`config.mk`:
```
export PLATFORM = ihp-sg13g2
export DESIGN_NAME = exception_unit_flat
export DESIGN_NICKNAME = d
export VERILOG_FILES = /design/src/rtl/rv_exc_pkg.sv /design/src/rtl/exception_unit_if.sv /design/src/rtl/exception_unit.sv /design/src/flat_wrapper.sv
export SDC_FILE = /design/constraint.sdc
export NUM_CORES = 1
export LEC_CHECK = 0
export BUFFER_PORTS_ARGS = -buffer_cell sg13g2_buf_2
export CORE_ASPECT_RATIO = 2
export CORE_MARGIN = 24
export CORE_UTILIZATION = 45
export DETAILED_ROUTE_END_ITERATION = 12
export GPL_ROUTABILITY_DRIVEN = 1
export PLACE_DENSITY = 0.74
export REMOVE_ABC_BUFFERS = 1
export SLEW_MARGIN = 0
export SYNTH_ARGS = -nofsm -noshare
export SYNTH_HDL_FRONTEND = slang
export SYNTH_SLANG_ARGS = --single-unit
export TNS_END_PERCENT = 1
```
`constraint.sdc`:
```
create_clock -name clk -period 6.4 [get_ports clk]
set_input_delay 0.96 -clock clk [delete_from_list [all_inputs] [get_ports clk]]
set_output_delay 0.96 -clock clk [all_outputs]
set_load 0.02 [all_outputs]
```
`src/rtl/rv_exc_pkg.sv`:
```
// Shared exception-unit definitions: cause codes, FSM state encoding and default trap vector.
package rv_exc_pkg;

   localparam int unsigned CAUSE_W     = 4;
   localparam int unsigned FLUSH_CNT_W = 3;

   localparam logic [CAUSE_W-1:0] CAUSE_NONE    = 4'd0;
   localparam logic [CAUSE_W-1:0] CAUSE_ILLEGAL = 4'd2;
   localparam logic [CAUSE_W-1:0] CAUSE_EXT_IRQ = 4'd11;

   localparam logic [31:0] TRAP_VECTOR_DFLT = 32'h0000_0100;

   typedef enum logic [2:0] {
      IDLE     = 3'd0,
      FLUSH    = 3'd1,
      REDIRECT = 3'd2,
      HANDLER  = 3'd3,
      RETURN   = 3'd4,
      HALT     = 3'd5
   } exc_state_t;

endpackage

```
`src/rtl/exception_unit_if.sv`:
```
// EX-stage exception fields in, pipeline control / trap CSRs out.
interface exception_unit_if
   import rv_exc_pkg::*;
#(
   parameter int unsigned XLEN = 32
) ();

   logic               ex_valid;
   logic               ex_opinvalid;
   logic               ex_mret;
   logic [XLEN-1:0]    ex_pc;
   logic [XLEN-1:0]    ex_idata;
   logic               irq;

   logic               irq_ack;
   logic               flush;
   logic               stall;
   logic               pc_redirect;
   logic [XLEN-1:0]    pc_target;
   logic [XLEN-1:0]    epc;
   logic [CAUSE_W-1:0] cause;
   logic [XLEN-1:0]    badinstr;
   logic               in_handler;
   logic               double_fault;

   modport master (
      output ex_valid, ex_opinvalid, ex_mret, ex_pc, ex_idata, irq,
      input  irq_ack, flush, stall, pc_redirect, pc_target, epc, cause,
             badinstr, in_handler, double_fault
   );

   modport slave (
      input  ex_valid, ex_opinvalid, ex_mret, ex_pc, ex_idata, irq,
      output irq_ack, flush, stall, pc_redirect, pc_target, epc, cause,
             badinstr, in_handler, double_fault
   );

endinterface

```
`src/rtl/exception_unit.sv`:
```
// Trap/return sequencer for the EX stage: saves EPC/cause, flushes and stalls the
// pipeline for FLUSH_CYCLES, then redirects fetch to the trap vector or back to EPC.
module exception_unit
   import rv_exc_pkg::*;
#(
   parameter int unsigned     XLEN         = 32,
   parameter logic [XLEN-1:0] TRAP_VECTOR  = XLEN'(TRAP_VECTOR_DFLT),
   parameter int unsigned     FLUSH_CYCLES = 2
) (
   input logic            clk,
   input logic            rst,
   exception_unit_if.slave bus
);

   localparam logic [FLUSH_CNT_W-1:0] FLUSH_LOAD = FLUSH_CNT_W'(FLUSH_CYCLES - 1);

   exc_state_t             state_q, state_d;
   logic [FLUSH_CNT_W-1:0] cnt_q, cnt_d;
   logic [XLEN-1:0]        epc_q, epc_d;
   logic [XLEN-1:0]        badinstr_q, badinstr_d;
   logic [XLEN-1:0]        pc_target_q, pc_target_d;
   logic [CAUSE_W-1:0]     cause_q, cause_d;
   logic                   irq_ack_q, irq_ack_d;
   logic                   flush_q, flush_d;
   logic                   stall_q, stall_d;
   logic                   pc_redirect_q, pc_redirect_d;
   logic                   in_handler_q, in_handler_d;
   logic                   double_fault_q, double_fault_d;
   logic                   exc_c, irq_c, illegal_c, mret_c;

   // mret outside the handler is treated as an illegal instruction.
   assign illegal_c = bus.ex_valid & bus.ex_opinvalid;
   assign mret_c    = bus.ex_valid & bus.ex_mret;
   assign exc_c     = illegal_c | mret_c;
   assign irq_c     = bus.ex_valid & bus.irq & ~bus.ex_opinvalid;

   always_comb begin
      state_d        = state_q;
      cnt_d          = cnt_q;
      epc_d          = epc_q;
      cause_d        = cause_q;
      badinstr_d     = badinstr_q;
      in_handler_d   = in_handler_q;
      double_fault_d = double_fault_q;
      irq_ack_d      = 1'b0;
      flush_d        = 1'b0;
      stall_d        = 1'b0;
      pc_redirect_d  = 1'b0;
      pc_target_d    = '0;
      unique case (state_q)
         IDLE: begin
            if (exc_c) begin
               epc_d      = bus.ex_pc;
               cause_d    = CAUSE_ILLEGAL;
               badinstr_d = bus.ex_idata;
               flush_d    = 1'b1;
               stall_d    = 1'b1;
               cnt_d      = FLUSH_LOAD;
               state_d    = FLUSH;
            end else if (irq_c) begin
               epc_d      = bus.ex_pc;
               cause_d    = CAUSE_EXT_IRQ;
               badinstr_d = '0;
               irq_ack_d  = 1'b1;
               flush_d    = 1'b1;
               stall_d    = 1'b1;
               cnt_d      = FLUSH_LOAD;
               state_d    = FLUSH;
            end
         end
         FLUSH: begin
            flush_d = 1'b1;
            if (cnt_q == '0) begin
               pc_redirect_d = 1'b1;
               pc_target_d   = TRAP_VECTOR;
               state_d       = REDIRECT;
            end else begin
               stall_d = 1'b1;
               cnt_d   = cnt_q - FLUSH_CNT_W'(1);
            end
         end
         REDIRECT: begin
            in_handler_d = 1'b1;
            state_d      = HANDLER;
         end
         HANDLER: begin
            // irq deliberately not sampled here: no nested traps.
            if (illegal_c) begin
               double_fault_d = 1'b1;
               flush_d        = 1'b1;
               stall_d        = 1'b1;
               state_d        = HALT;
            end else if (mret_c) begin
               pc_redirect_d = 1'b1;
               pc_target_d   = epc_q;
               flush_d       = 1'b1;
               state_d       = RETURN;
            end
         end
         RETURN: begin
            in_handler_d = 1'b0;
            cause_d      = CAUSE_NONE;
            state_d      = IDLE;
         end
         HALT: begin
            flush_d = 1'b1;
            stall_d = 1'b1;
         end
         default: state_d = IDLE;
      endcase
   end

   always_ff @(posedge clk or posedge rst) begin
      if (rst) begin
         state_q        <= IDLE;
         cnt_q          <= '0;
         epc_q          <= '0;
         cause_q        <= '0;
         badinstr_q     <= '0;
         in_handler_q   <= 1'b0;
         double_fault_q <= 1'b0;
         irq_ack_q      <= 1'b0;
         flush_q        <= 1'b0;
         stall_q        <= 1'b0;
         pc_redirect_q  <= 1'b0;
         pc_target_q    <= '0;
      end else begin
         state_q        <= state_d;
         cnt_q          <= cnt_d;
         epc_q          <= epc_d;
         cause_q        <= cause_d;
         badinstr_q     <= badinstr_d;
         in_handler_q   <= in_handler_d;
         double_fault_q <= double_fault_d;
         irq_ack_q      <= irq_ack_d;
         flush_q        <= flush_d;
         stall_q        <= stall_d;
         pc_redirect_q  <= pc_redirect_d;
         pc_target_q    <= pc_target_d;
      end
   end

   assign bus.irq_ack      = irq_ack_q;
   assign bus.flush        = flush_q;
   assign bus.stall        = stall_q;
   assign bus.pc_redirect  = pc_redirect_q;
   assign bus.pc_target    = pc_target_q;
   assign bus.epc          = epc_q;
   assign bus.cause        = cause_q;
   assign bus.badinstr     = badinstr_q;
   assign bus.in_handler   = in_handler_q;
   assign bus.double_fault = double_fault_q;

endmodule

```
`src/flat_wrapper.sv`:
```
// flat-port wrapper written by rule: the top's interface ports become plain ports
module exception_unit_flat import rv_exc_pkg::*;
#(
   parameter int unsigned     XLEN         = 32,
   parameter logic [XLEN-1:0] TRAP_VECTOR  = XLEN'(TRAP_VECTOR_DFLT),
   parameter int unsigned     FLUSH_CYCLES = 2
)
  (clk, rst, bus_ex_valid, bus_ex_opinvalid, bus_ex_mret, bus_ex_pc, bus_ex_idata, bus_irq, bus_irq_ack, bus_flush, bus_stall, bus_pc_redirect, bus_pc_target, bus_epc, bus_cause, bus_badinstr, bus_in_handler, bus_double_fault);
  exception_unit_if #(.XLEN(XLEN)) bus_i ();
  input logic clk;
  input logic rst;
  input wire logic [$bits(bus_i.ex_valid)-1:0] bus_ex_valid;
  input wire logic [$bits(bus_i.ex_opinvalid)-1:0] bus_ex_opinvalid;
  input wire logic [$bits(bus_i.ex_mret)-1:0] bus_ex_mret;
  input wire logic [$bits(bus_i.ex_pc)-1:0] bus_ex_pc;
  input wire logic [$bits(bus_i.ex_idata)-1:0] bus_ex_idata;
  input wire logic [$bits(bus_i.irq)-1:0] bus_irq;
  output wire logic [$bits(bus_i.irq_ack)-1:0] bus_irq_ack;
  output wire logic [$bits(bus_i.flush)-1:0] bus_flush;
  output wire logic [$bits(bus_i.stall)-1:0] bus_stall;
  output wire logic [$bits(bus_i.pc_redirect)-1:0] bus_pc_redirect;
  output wire logic [$bits(bus_i.pc_target)-1:0] bus_pc_target;
  output wire logic [$bits(bus_i.epc)-1:0] bus_epc;
  output wire logic [$bits(bus_i.cause)-1:0] bus_cause;
  output wire logic [$bits(bus_i.badinstr)-1:0] bus_badinstr;
  output wire logic [$bits(bus_i.in_handler)-1:0] bus_in_handler;
  output wire logic [$bits(bus_i.double_fault)-1:0] bus_double_fault;
  assign bus_i.ex_valid = bus_ex_valid;
  assign bus_i.ex_opinvalid = bus_ex_opinvalid;
  assign bus_i.ex_mret = bus_ex_mret;
  assign bus_i.ex_pc = bus_ex_pc;
  assign bus_i.ex_idata = bus_ex_idata;
  assign bus_i.irq = bus_irq;
  assign bus_irq_ack = bus_i.irq_ack;
  assign bus_flush = bus_i.flush;
  assign bus_stall = bus_i.stall;
  assign bus_pc_redirect = bus_i.pc_redirect;
  assign bus_pc_target = bus_i.pc_target;
  assign bus_epc = bus_i.epc;
  assign bus_cause = bus_i.cause;
  assign bus_badinstr = bus_i.badinstr;
  assign bus_in_handler = bus_i.in_handler;
  assign bus_double_fault = bus_i.double_fault;
  exception_unit #(.XLEN(XLEN), .TRAP_VECTOR(TRAP_VECTOR), .FLUSH_CYCLES(FLUSH_CYCLES)) u_core (.clk(clk), .rst(rst), .bus(bus_i));
endmodule
```
# ---- Word level (Yosys, flattened, before mapping)
# Cells that the tools add are included.
dict set report totals {
  ff_bits 112
  elab_cells 74
}
dict set report op_classes {
  add_sub_neg 1
  n_eq_ne 9
  mux 33
  bitwise_logic 7
  n_reduce_logical 12
}
# operator count
set op_table {}
lappend op_table {{32-bit 2-to-1 mux} 6}
lappend op_table {{32-bit one-hot mux with 2 select lines} 1}
lappend op_table {{3-bit 2-to-1 mux} 6}
lappend op_table {{3-bit one-hot mux with 5 select lines} 1}
lappend op_table {{1-bit 2-to-1 mux} 10}
lappend op_table {{9-bit 2-to-1 mux} 1}
lappend op_table {{4-bit 2-to-1 mux} 2}
lappend op_table {{4-bit one-hot mux with 2 select lines} 1}
lappend op_table {{2-bit nonzero test} 4}
lappend op_table {{3-bit by 2-bit == test with 1-bit output, second input constant} 2}
lappend op_table {{3-bit == test, second input constant} 2}
lappend op_table {{3-bit zero test} 2}
lappend op_table {{3-bit by 1-bit inequality test with 1-bit output, second input constant} 2}
lappend op_table {{3-bit one-hot mux with 2 select lines} 1}
lappend op_table {{2-bit AND reduction} 3}
lappend op_table {{1-bit AND} 4}
lappend op_table {{1-bit one-hot mux with 2 select lines} 2}
lappend op_table {{1-bit one-hot mux with 4 select lines} 1}
lappend op_table {{4-bit AND reduction} 1}
lappend op_table {{3-bit by 1-bit == test with 1-bit output, second input constant} 1}
lappend op_table {{1-bit one-hot mux with 3 select lines} 1}
lappend op_table {{3-bit AND reduction} 1}
lappend op_table {{3-bit by 1-bit subtractor with 3-bit output, second input constant} 1}
lappend op_table {{2-bit by 1-bit inequality test with 1-bit output, second input constant} 1}
lappend op_table {{other kinds (4)} 5}

# ---- Longest topological paths before layout
# Gate-level depths: netlist of run 1.
dict set report depth {
  word_depth 5
  ltp_mapped 6
  depth_no_buf 4
}

# ---- Worst setup path before layout of run 1
# OpenSTA, ideal clock, no wires.
dict set report synth_timing {
  path_type {input port to flip-flop}
  from {in bus_ex_mret}
  to {reg u_core.epc_q[0], in the netlist u_core.bus.epc[0]}
  t_arrival_ns 1.570
  slack_ns 4.708
  stages 5
  n_path_buf 2
  cell_sequence {or3_1 -> nand3_1 -> buf_4 -> buf_4 -> mux2_1}
}
dict set report synth_via {
  elab_chain_len 4
  word_cells_on_any_way 5
  cone_classes {mux (1); bitwise (2); reduce/logical (2)}
}
# item line
set synth_lines {}
lappend synth_lines {{from (decl)} flat_wrapper.sv:14} ;# input wire logic [$bits(bus_i.ex_mret)-1:0] bus_ex_mret;
lappend synth_lines {{1-bit AND (*)} exception_unit.sv:33} ;# assign mret_c = bus.ex_valid & bus.ex_mret;
lappend synth_lines {{1-bit bitwise OR (*)} exception_unit.sv:34} ;# assign exc_c = illegal_c | mret_c;
lappend synth_lines {{2-bit nonzero test (no source line)} n/a}
lappend synth_lines {{2-bit AND reduction (no source line)} n/a}
lappend synth_lines {{to (signal assigned)} exception_unit.sv:130} ;# epc_q <= epc_d;
lappend synth_lines {{to (decl)} exception_unit.sv:19} ;# logic [XLEN-1:0] epc_q, epc_d;
# Mark *: on every way between the ends. The rest lies on a longest branch, timed or not.
# A chain may end at the register's enable or synchronous reset.

# ---- Worst setup path in the final report of run 1
dict set report layout_timing {
  from {in bus_ex_opinvalid}
  to {reg u_core.epc_q[25], in the netlist u_core.bus.epc[25]}
}
dict set report layout_via {
  elab_chain_len 4
  word_cells_on_any_way 7
  cone_classes {mux (1); bitwise (4); reduce/logical (2)}
}
# item line
set layout_lines {}
lappend layout_lines {{from (decl)} flat_wrapper.sv:13} ;# input wire logic [$bits(bus_i.ex_opinvalid)-1:0] bus_ex_opinvalid;
lappend layout_lines {{1-bit AND or 1-bit inverter (tied branches)} {exception_unit.sv:32, exception_unit.sv:35}}
lappend layout_lines {{1-bit bitwise OR or 1-bit AND (tied branches)} {exception_unit.sv:34, exception_unit.sv:35}}
lappend layout_lines {{2-bit nonzero test (no source line)} n/a}
lappend layout_lines {{2-bit AND reduction (no source line)} n/a}
# Several ways; a longest one is shown, not always the timed one.

==> results.json, run 1 <==
{
  "outcome": "finished with violations",
  "violations": "max-fanout violations",
  "layout-drive-gt1-share_pct": 36.2,
  "dr.first_iter.drc_count": 203,
  "ys.warnings.count": 1,
  "cp-end-kind": "register",
  "crit_chain": "buf_2, or3_1, nand3_1, buf_1, buf_1, buf_1, buf_1, mux2_1",
  "setup_violations": 0,
  "drt-metal2-wl_um": 9970,
  "dpl.cell_count": 519,
  "crit_path_start_kind": "input port",
  "wl_metal4_um": 63,
  "routed_via_density": 5.47,
  "io_buffers": 174,
  "synth_cell_type_count": 28,
  "dieHeight_um": 233,
  "crit_end": "u_core.bus.epc[25]",
  "antenna_found_initial": 0,
  "path_clk_slew_ns": 0.03,
  "cp_top_family": "buffers and inverters",
  "powerDensity_nw_per_um2": 247,
  "drc": 0,
  "timing_worst_setup_path_type": "input port to register",
  "fin_crit_ns": 2.22,
  "syn_avg_cell_area_um2": 23.6,
  "wl_metal3_um": 7070,
  "cts_resized": 0,
  "utilization_pct": 60.0,
  "seq_area_frac_synth_pct": 69.9,
  "core_um2": 16700,
  "fmax_mhz": 450,
  "insertion_delay_ns": 0.29,
  "grt_pass1_wl_um": 25100,
  "path_depth": 8,
  "ant_nets": 0,
  "ioPinCount": 176,
  "tns_ns": 0,
  "wl_per_cell_um": 31.8,
  "syn_to_final_growth_pct": 30.2,
  "critPathMaxStageDelay_ns": 0.22,
  "cp-startpoint": "bus_ex_opinvalid",
  "grt.overflow.total": 0,
  "clockBufferDepth": 2,
  "grt_max_degree": 17,
  "final_common_cell": "buf_2",
  "finalNonFillerCells": 538,
  "vias": 2944,
  "hpwl_um": 14100,
  "nFillCells": 842,
  "grt_usage_pct": 7.25,
  "cap_violations": 0,
  "path_max_fanout": 8,
  "finalCritPeriodShare_pct": 34.7,
  "rows": 48,
  "rr_worst_depth": 8,
  "cts-hold-fix-buffers": 0,
  "path_buf_inv": 5,
  "cp_common_cell": "buf_1",
  "drv_fanout": 1,
  "synth_seq_cells": 110,
  "rr_startpoint": "u_core.state_q[0]",
  "routed_wl_um": 17100,
  "numCtsBuffers": 17,
  "hold_path_class": "register to register",
  "seqCellArea_um2": 5390,
  "die-area_um2": 32800,
  "initial_core_util_pct": 46.1,
  "cts_tree": "done",
  "vdd_ir_drop_max_v": 0.00133,
  "multi_input_area_um2": 1810,
  "antenna_cells": 0,
  "leakage_nw": 496,
  "syn_inst": 327,
  "firstDrtPassIters": 4,
  "grt_pass1_vias": 3230,
  "worstPathRequired_ns": 6.58,
  "skew_ns": 0.00302,
  "gp_routability_congestion": 0.594,
  "finalHoldViolations": 0,
  "rsz0062_at_grt": "false",
  "slowest_stage": "buf_1",
  "slew_viol_final": 0,
  "reg2reg_slack_ns": 4.64,
  "nets": 608,
  "final_cell_mix": "buf_2 (174), dfrbpq_1 (110), inv_1 (42), buf_1 (37)",
  "taps": 0,
  "htree_num_levels": 4,
  "total_power_w": 0.00248,
  "synth_flop_cell": "dfrbpq_1",
  "synthesis.area_um2": 7710,
  "clockRootBuffer": "buf_8",
  "die_w_um": 141,
  "reg2reg_to": "u_core.bus.badinstr[8]",
  "cts.sinks": 110,
  "post_cts.repair.setup_buffers": 0,
  "cp.arrival_ns": 2.40,
  "slew_headroom_pct": 84.5,
  "tightest_slew_ns": 0.388
}
## final cells by class
| class | instances | area share, % |
|---|---|---|
| clock inverter | 2 | 0.108 |
| inverter | 40 | 2.17 |
| clock buffer | 17 | 7.47 |
| tie | 1 | 0.0723 |
| timing repair buffer | 211 | 18.4 |
| multi-input combinational | 157 | 18.1 |
| sequential | 110 | 53.7 |
## cell families (layout without fill, tap and decap cells)
logic type / after synthesis / count (layout) / synth area share (%)
other cells: 1 / 1 / 0.0942
compound gates: 51 / 51 / 7.00
flops: 110 / 110 / 69.9
simple gates: 74 / 74 / 8.97
mux: 32 / 32 / 7.54
buf+inv: 59 / 270 / 6.45
## worst min path at each step
stage               depth (start not counted)                 from                  endpoint
finish                                      1    u_core.bus.epc[5]   u_core.bus.pc_target[5]
global route                                1    u_core.bus.epc[5]   u_core.bus.pc_target[5]
CTS                                         1    u_core.bus.epc[5]   u_core.bus.pc_target[5]
detailed placement                          2  u_core.bus.cause[1]       u_core.bus.cause[1]
global placement                            1   u_core.bus.epc[18]  u_core.bus.pc_target[18]
floorplan                                   1      u_core.cnt_q[2]           u_core.cnt_q[2]
## power breakdown
part | internal (W) | switching (W)
combinational | 0.000255 | 0.000327
clock | 0.000375 | 0.000182
sequential | 0.00124 | 0.0000948
total | 0.00187 | 0.000604
## state kept, by name, summed over array words and instances (netlist names)
name	cells
u_core.bus.badinstr	32
u_core.bus.cause	2
u_core.bus.double_fault	1
u_core.bus.epc	32
u_core.bus.flush	1
u_core.bus.in_handler	1
u_core.bus.irq_ack	1
u_core.bus.pc_redirect	1
u_core.bus.pc_target	32
u_core.bus.stall	1
u_core.cnt_q	3
u_core.state_q	3
## through the flow
stage / area, um2 / setup WS, ns / hold WS [ns]
2_1_floorplan: 7430 / 3.27 / 0.285
3_3_place_gp: 9270 / 3.94 / 0.272
3_5_place_dp: 9270 / 3.87 / 0.277
4_1_cts: 10000 / 4.16 / 0.283
5_1_grt: 10000 / 4.06 / 0.293
6_report: 10000 / 4.18 / 0.283
## cells in the mapped netlist, types with 3 or more instances
master      n  share of area (%)
nand3_1     8               0.94
nand2_1     7               0.66
a21o_1      3               0.49
buf_2       4               0.47
and2_1     34                4.0
o21ai_1    11                1.3
dfrbpq_1  110                 70
inv_1      40                2.8
buf_4       5               0.94
a22oi_1    34                4.8
mux2_1     32                7.5
buf_1       4               0.38
nor2_1     10               0.94
buf_8       6                1.8
## routing by layer
metal / part of all wire, % / track usage, %
Metal5: 0 / 0
Metal4: 0.37 / 0
Metal3: 41 / 10.4
Metal2: 58 / 19.6
(Power assumes the default switching activity.)
==> inputs of run 2 (changes only) <==
==> constraint.sdc (replaced) <==
create_clock -name clk -period 2.25 [get_ports clk]
set_input_delay 0.3375 -clock clk [delete_from_list [all_inputs] [get_ports clk]]
set_output_delay 0.3375 -clock clk [all_outputs]
set_load 0.02 [all_outputs]
==> run 2 against run 1 <==
Effect of this change: the run still ends with max-fanout violations unresolved; die area unchanged; critical path depth down 1; design area is 0.58% higher; final cell count grew 1.5%; clock power grew to 2.9 times the previous value; wire length up 1.3%; utilization increased by 0.35 points; critical path type is now register to register; largest cell class unchanged; highest routed layer unchanged.
==> results.json, run 2 (synthesis results as in run 1) <==
{
  "core_um2": 16700,
  "setup_violations": 0,
  "syn_to_final_growth_pct": 31.0,
  "layout-drive-gt1-share_pct": 35.7,
  "ioPinCount": 176,
  "post_cts.repair.setup_buffers": 0,
  "gp_routability_congestion": 0.589,
  "clockRootBuffer": "buf_8",
  "nFillCells": 845,
  "cp.arrival_ns": 1.69,
  "numCtsBuffers": 17,
  "worst_slack_ns": 0.733,
  "violations": "max-fanout violations",
  "clockBufferDepth": 2,
  "cts.sinks": 110,
  "skew_ns": 0.00416,
  "io_buffers": 174,
  "final_common_cell": "buf_2",
  "grt.overflow.total": 0,
  "insertion_delay_ns": 0.29,
  "initial_core_util_pct": 46.1,
  "path_max_fanout": 8,
  "cts-hold-fix-buffers": 0,
  "rsz0062_at_grt": "false",
  "slew_viol_final": 0,
  "routed_wl_um": 17300,
  "rows": 48,
  "dieHeight_um": 233,
  "cts_tree": "done",
  "cts_resized": 0,
  "ant_nets": 0,
  "leakage_nw": 490,
  "die_w_um": 141,
  "die-area_um2": 32800,
  "slew_headroom_pct": 83.9,
  "htree_num_levels": 4,
  "path_clk_slew_ns": 0.03,
  "routed_via_density": 5.58,
  "hpwl_um": 14300,
  "finalHoldViolations": 0,
  "powerDensity_nw_per_um2": 700,
  "crit_path_start_kind": "register",
  "grt_pass1_vias": 3152,
  "fmax_mhz": 659,
  "timing_worst_setup_path_type": "register to register",
  "cp-end-kind": "register",
  "grt_pass1_wl_um": 25400,
  "taps": 0,
  "tns_ns": 0,
  "dr.first_iter.drc_count": 103,
  "hold_path_class": "input port to register",
  "rr_worst_depth": 7,
  "drc": 0,
  "nets": 616,
  "antenna_found_initial": 0,
  "fin_hold_ws_ns": 0.224,
  "cap_violations": 0,
  "pre_cts_slack_ns": 0.645,
  "firstDrtPassIters": 4,
  "fin_crit_ns": 1.52,
  "total_power_w": 0.00706,
  "antenna_cells": 0,
  "finalCritPeriodShare_pct": 67.4,
  "min_path_cells": 3,
  "final_cell_mix": "buf_2 (174), dfrbpq_1 (110), buf_1 (45), inv_1 (42)",
  "drv_fanout": 1,
  "worstPathRequired_ns": 2.43,
  "vias": 3045,
  "tightest_slew_ns": 0.403,
  "grt_max_degree": 17,
  "grt_usage_pct": 7.34,
  "wl_per_cell_um": 31.7,
  "outcome": "finished with violations",
  "vdd_ir_drop_max_v": 0.00467
}
## run 2: layout make-up
class	instances	area, um2	area share [%]
flip-flops and latches	110	5390	53.4
multi-input cells	157	1810	18.0
clock buffers	17	749	7.43
tie cells	1	7.26	0.0719
inverters	40	218	2.16
clock inverters	2	10.9	0.108
repair buffers	219	1910	18.9
## run 2: critical path: stages, from the launching register on
cell and delay, ns:
dfrbpq_1 0.24, buf_1 0.16, or2_1 0.19, nor3_2 0.24, buf_1 0.21, buf_1 0.20, a22oi_1 0.10, inv_1 0.04
## run 2: worst paths after layout
path,from,endpoint,slack [ns]
worst max-delay path,u_core.state_q[1],u_core.bus.badinstr[22],0.73
worst min-delay path,bus_ex_idata[4],u_core.bus.badinstr[4],0.22
worst max register to register,u_core.state_q[1],u_core.bus.badinstr[22],0.73
worst min register to register,u_core.bus.epc[21],u_core.bus.pc_target[21],0.28
max in group asynchronous,rst,u_core.bus.badinstr[19],1.32
min in group asynchronous,rst,u_core.bus.cause[0],0.42
## run 2: per-stage QoR
step / instance area (um2) / util (%) / instances
6_report: 10100 / 60.4 / 546
5_1_grt: 10100 / 60.4 / 546
4_1_cts: 10100 / 60.4 / 546
3_5_place_dp: 9330 / 55.8 / 527
3_3_place_gp: 9330 / 55.8 / 527
2_1_floorplan: 7430 / - / 308
## run 2: per-layer routing
metal | global-route usage, % | vias to the layer above | wire (um)
Metal1 | - | 1628 | -
Metal2 | 20.1 | 1365 | 10100
Metal3 | 10.4 | 52 | 7050
Metal4 | 0.0280 | 0 | 220
Metal5 | 0 | - | 0
## run 2: where the power goes
group	internal [W]	total, W	switching [W]
registers	0.00354	0.00380	0.000267
logic	0.000730	0.00167	0.000937
clock network	0.00107	0.00159	0.000525
==> inputs of run 3 (changes only) <==
==> constraint.sdc (replaced) <==
create_clock -name clk -period 1.5 [get_ports clk]
set_input_delay 0.225 -clock clk [delete_from_list [all_inputs] [get_ports clk]]
set_output_delay 0.225 -clock clk [all_outputs]
set_load 0.02 [all_outputs]
==> run 3 against run 2 <==
Effect of this change: the run still ends with max-fanout violations unresolved; combinational power up 53%; clock skew increased by 0.015 ns; flip-flop and latch count did not move; critical path depth fell by 2; clock power grew 51%; sequential power rose by 50%; utilization up 0.74 points; critical endpoint is now u_core.bus.epc[20].
==> results.json, run 3 (synthesis results as in run 1) <==
{
  "gr-usage-metal3_pct": 10.3,
  "routed_via_density": 5.64,
  "fmax_mhz": 771,
  "vias": 3101,
  "routed_wl_um": 17300,
  "dr.first_iter.drc_count": 204,
  "cts-hold-fix-buffers": 0,
  "syn_to_final_growth_pct": 32.6,
  "hpwl_um": 14500,
  "initial_core_util_pct": 46.1,
  "grt_pass1_wl_um": 25400,
  "antenna_cells": 0,
  "htree_num_levels": 4,
  "cp-end-kind": "register",
  "skew_ns": 0.0195,
  "utilization_pct": 61.1,
  "antenna_found_initial": 0,
  "cts.sinks": 110,
  "cp_common_cell": "buf_1",
  "numCtsBuffers": 17,
  "total_power_w": 0.0106,
  "finalHoldViolations": 0,
  "crit_chain": "nor3_2, nand3_1, buf_1, buf_1, mux2_1",
  "clockBufferDepth": 2,
  "ant_nets": 0,
  "rows": 48,
  "ioPinCount": 176,
  "fin_crit_ns": 1.30,
  "die_w_um": 141,
  "layout-drive-gt1-share_pct": 37.6,
  "clockRootBuffer": "buf_8",
  "path_max_fanout": 8,
  "fin_hold_ws_ns": 0.0965,
  "violations": "max-fanout violations",
  "crit_path_start_kind": "register",
  "rr_startpoint": "u_core.state_q[1]",
  "cp-startpoint": "u_core.state_q[1]",
  "rsz0062_at_grt": "false",
  "firstDrtPassIters": 4,
  "timing_worst_setup_path_type": "register to register",
  "cp.arrival_ns": 1.49,
  "grt.overflow.total": 0,
  "globalRoute.busiestLayer": "Metal2",
  "dieHeight_um": 233,
  "core_um2": 16700,
  "pre_cts_slack_ns": 0.147,
  "taps": 0,
  "reg2reg_slack_ns": 0.20,
  "rr_worst_depth": 5,
  "cts_resized": 0,
  "cap_violations": 0,
  "wl_per_cell_um": 31.4,
  "path_depth": 5,
  "drc": 0,
  "metal2_usage_pct": 20.0,
  "cp_top_family": "buffers and inverters",
  "slew_headroom_pct": 91.1,
  "crit_end": "u_core.bus.epc[20]",
  "hold_path_class": "input port to register",
  "grt_max_degree": 17,
  "setup_violations": 0,
  "final_area_um2": 10200,
  "final_cell_mix": "buf_2 (181), dfrbpq_1 (110), inv_1 (42), buf_1 (37)",
  "globalRoutemetal4Util_pct": 0.112,
  "outcome": "finished with violations",
  "reg2reg_to": "u_core.bus.epc[20]",
  "gp_routability_congestion": 0.579,
  "finalCritPeriodShare_pct": 86.4,
  "io_buffers": 174,
  "final_common_cell": "buf_2",
  "nets": 620,
  "grt_usage_pct": 7.33,
  "min_path_cells": 3,
  "drv_fanout": 1,
  "powerDensity_nw_per_um2": 1040,
  "cts_tree": "done",
  "post_cts.repair.setup_buffers": 0,
  "placement.cell_area_um2": 9420,
  "vdd_ir_drop_max_v": 0.00734,
  "path_clk_slew_ns": 0.03,
  "leakage_nw": 494,
  "critPathMaxStageDelay_ns": 0.24,
  "slowest_stage": "dfrbpq_1",
  "die-area_um2": 32800,
  "path_buf_inv": 2,
  "slew_viol_final": 0,
  "grt_pass1_vias": 3217,
  "insertion_delay_ns": 0.31,
  "worst_slack_ns": 0.203,
  "tightest_slew_ns": 0.222,
  "worstPathRequired_ns": 1.69
}
## run 3: changes by cell type in the layout (fill, tap and decap cells not counted), sizes merged
cell / delta
buf: +4
## run 3: worst min-delay path by stage
stage                             startpoint                       end  slack [ns]
after floorplan              u_core.cnt_q[2]           u_core.cnt_q[2]        0.28
after global placement    u_core.bus.epc[27]  u_core.bus.pc_target[27]        0.27
after detailed placement  u_core.bus.epc[21]  u_core.bus.pc_target[21]        0.27
after CTS                    bus_ex_idata[1]    u_core.bus.badinstr[1]        0.09
after global routing        bus_ex_idata[16]   u_core.bus.badinstr[16]        0.01
final                        bus_ex_idata[2]    u_core.bus.badinstr[2]         0.1
## run 3: per-stage QoR
step	TNS, ns	std cells
final	0	550
after global routing	0	550
after CTS	0	547
after detailed placement	0	528
after global placement	0	528
after floorplan	-155.15	308
## run 3: worst reg2reg max path, stage delays in order (launching register included)
cell      delay, ns
dfrbpq_1       0.24
nor3_2         0.16
nand3_1        0.22
buf_1          0.20
buf_1          0.19
mux2_1         0.17
## run 3: per-layer routing
metal | up-vias | routed length, um
Metal4 | 0 | 198
Metal3 | 28 | 7110
Metal5 | - | 0
Metal2 | 1438 | 9970
Metal1 | 1635 | -
## run 3: final cells by class
type                    count  area, um2
clock buffers              17        749
clock inverters             2       10.9
fillers                   809       6510
inverters                  40        218
multi-input cells         157       1810
flip-flops and latches    110       5390
tie cells                   1       7.26
repair buffers            223       2030
## run 3: power breakdown
group,internal (W),switching (W)
combinational,0.00114,0.00142
clock,0.00160,0.000796
sequential,0.00530,0.000395
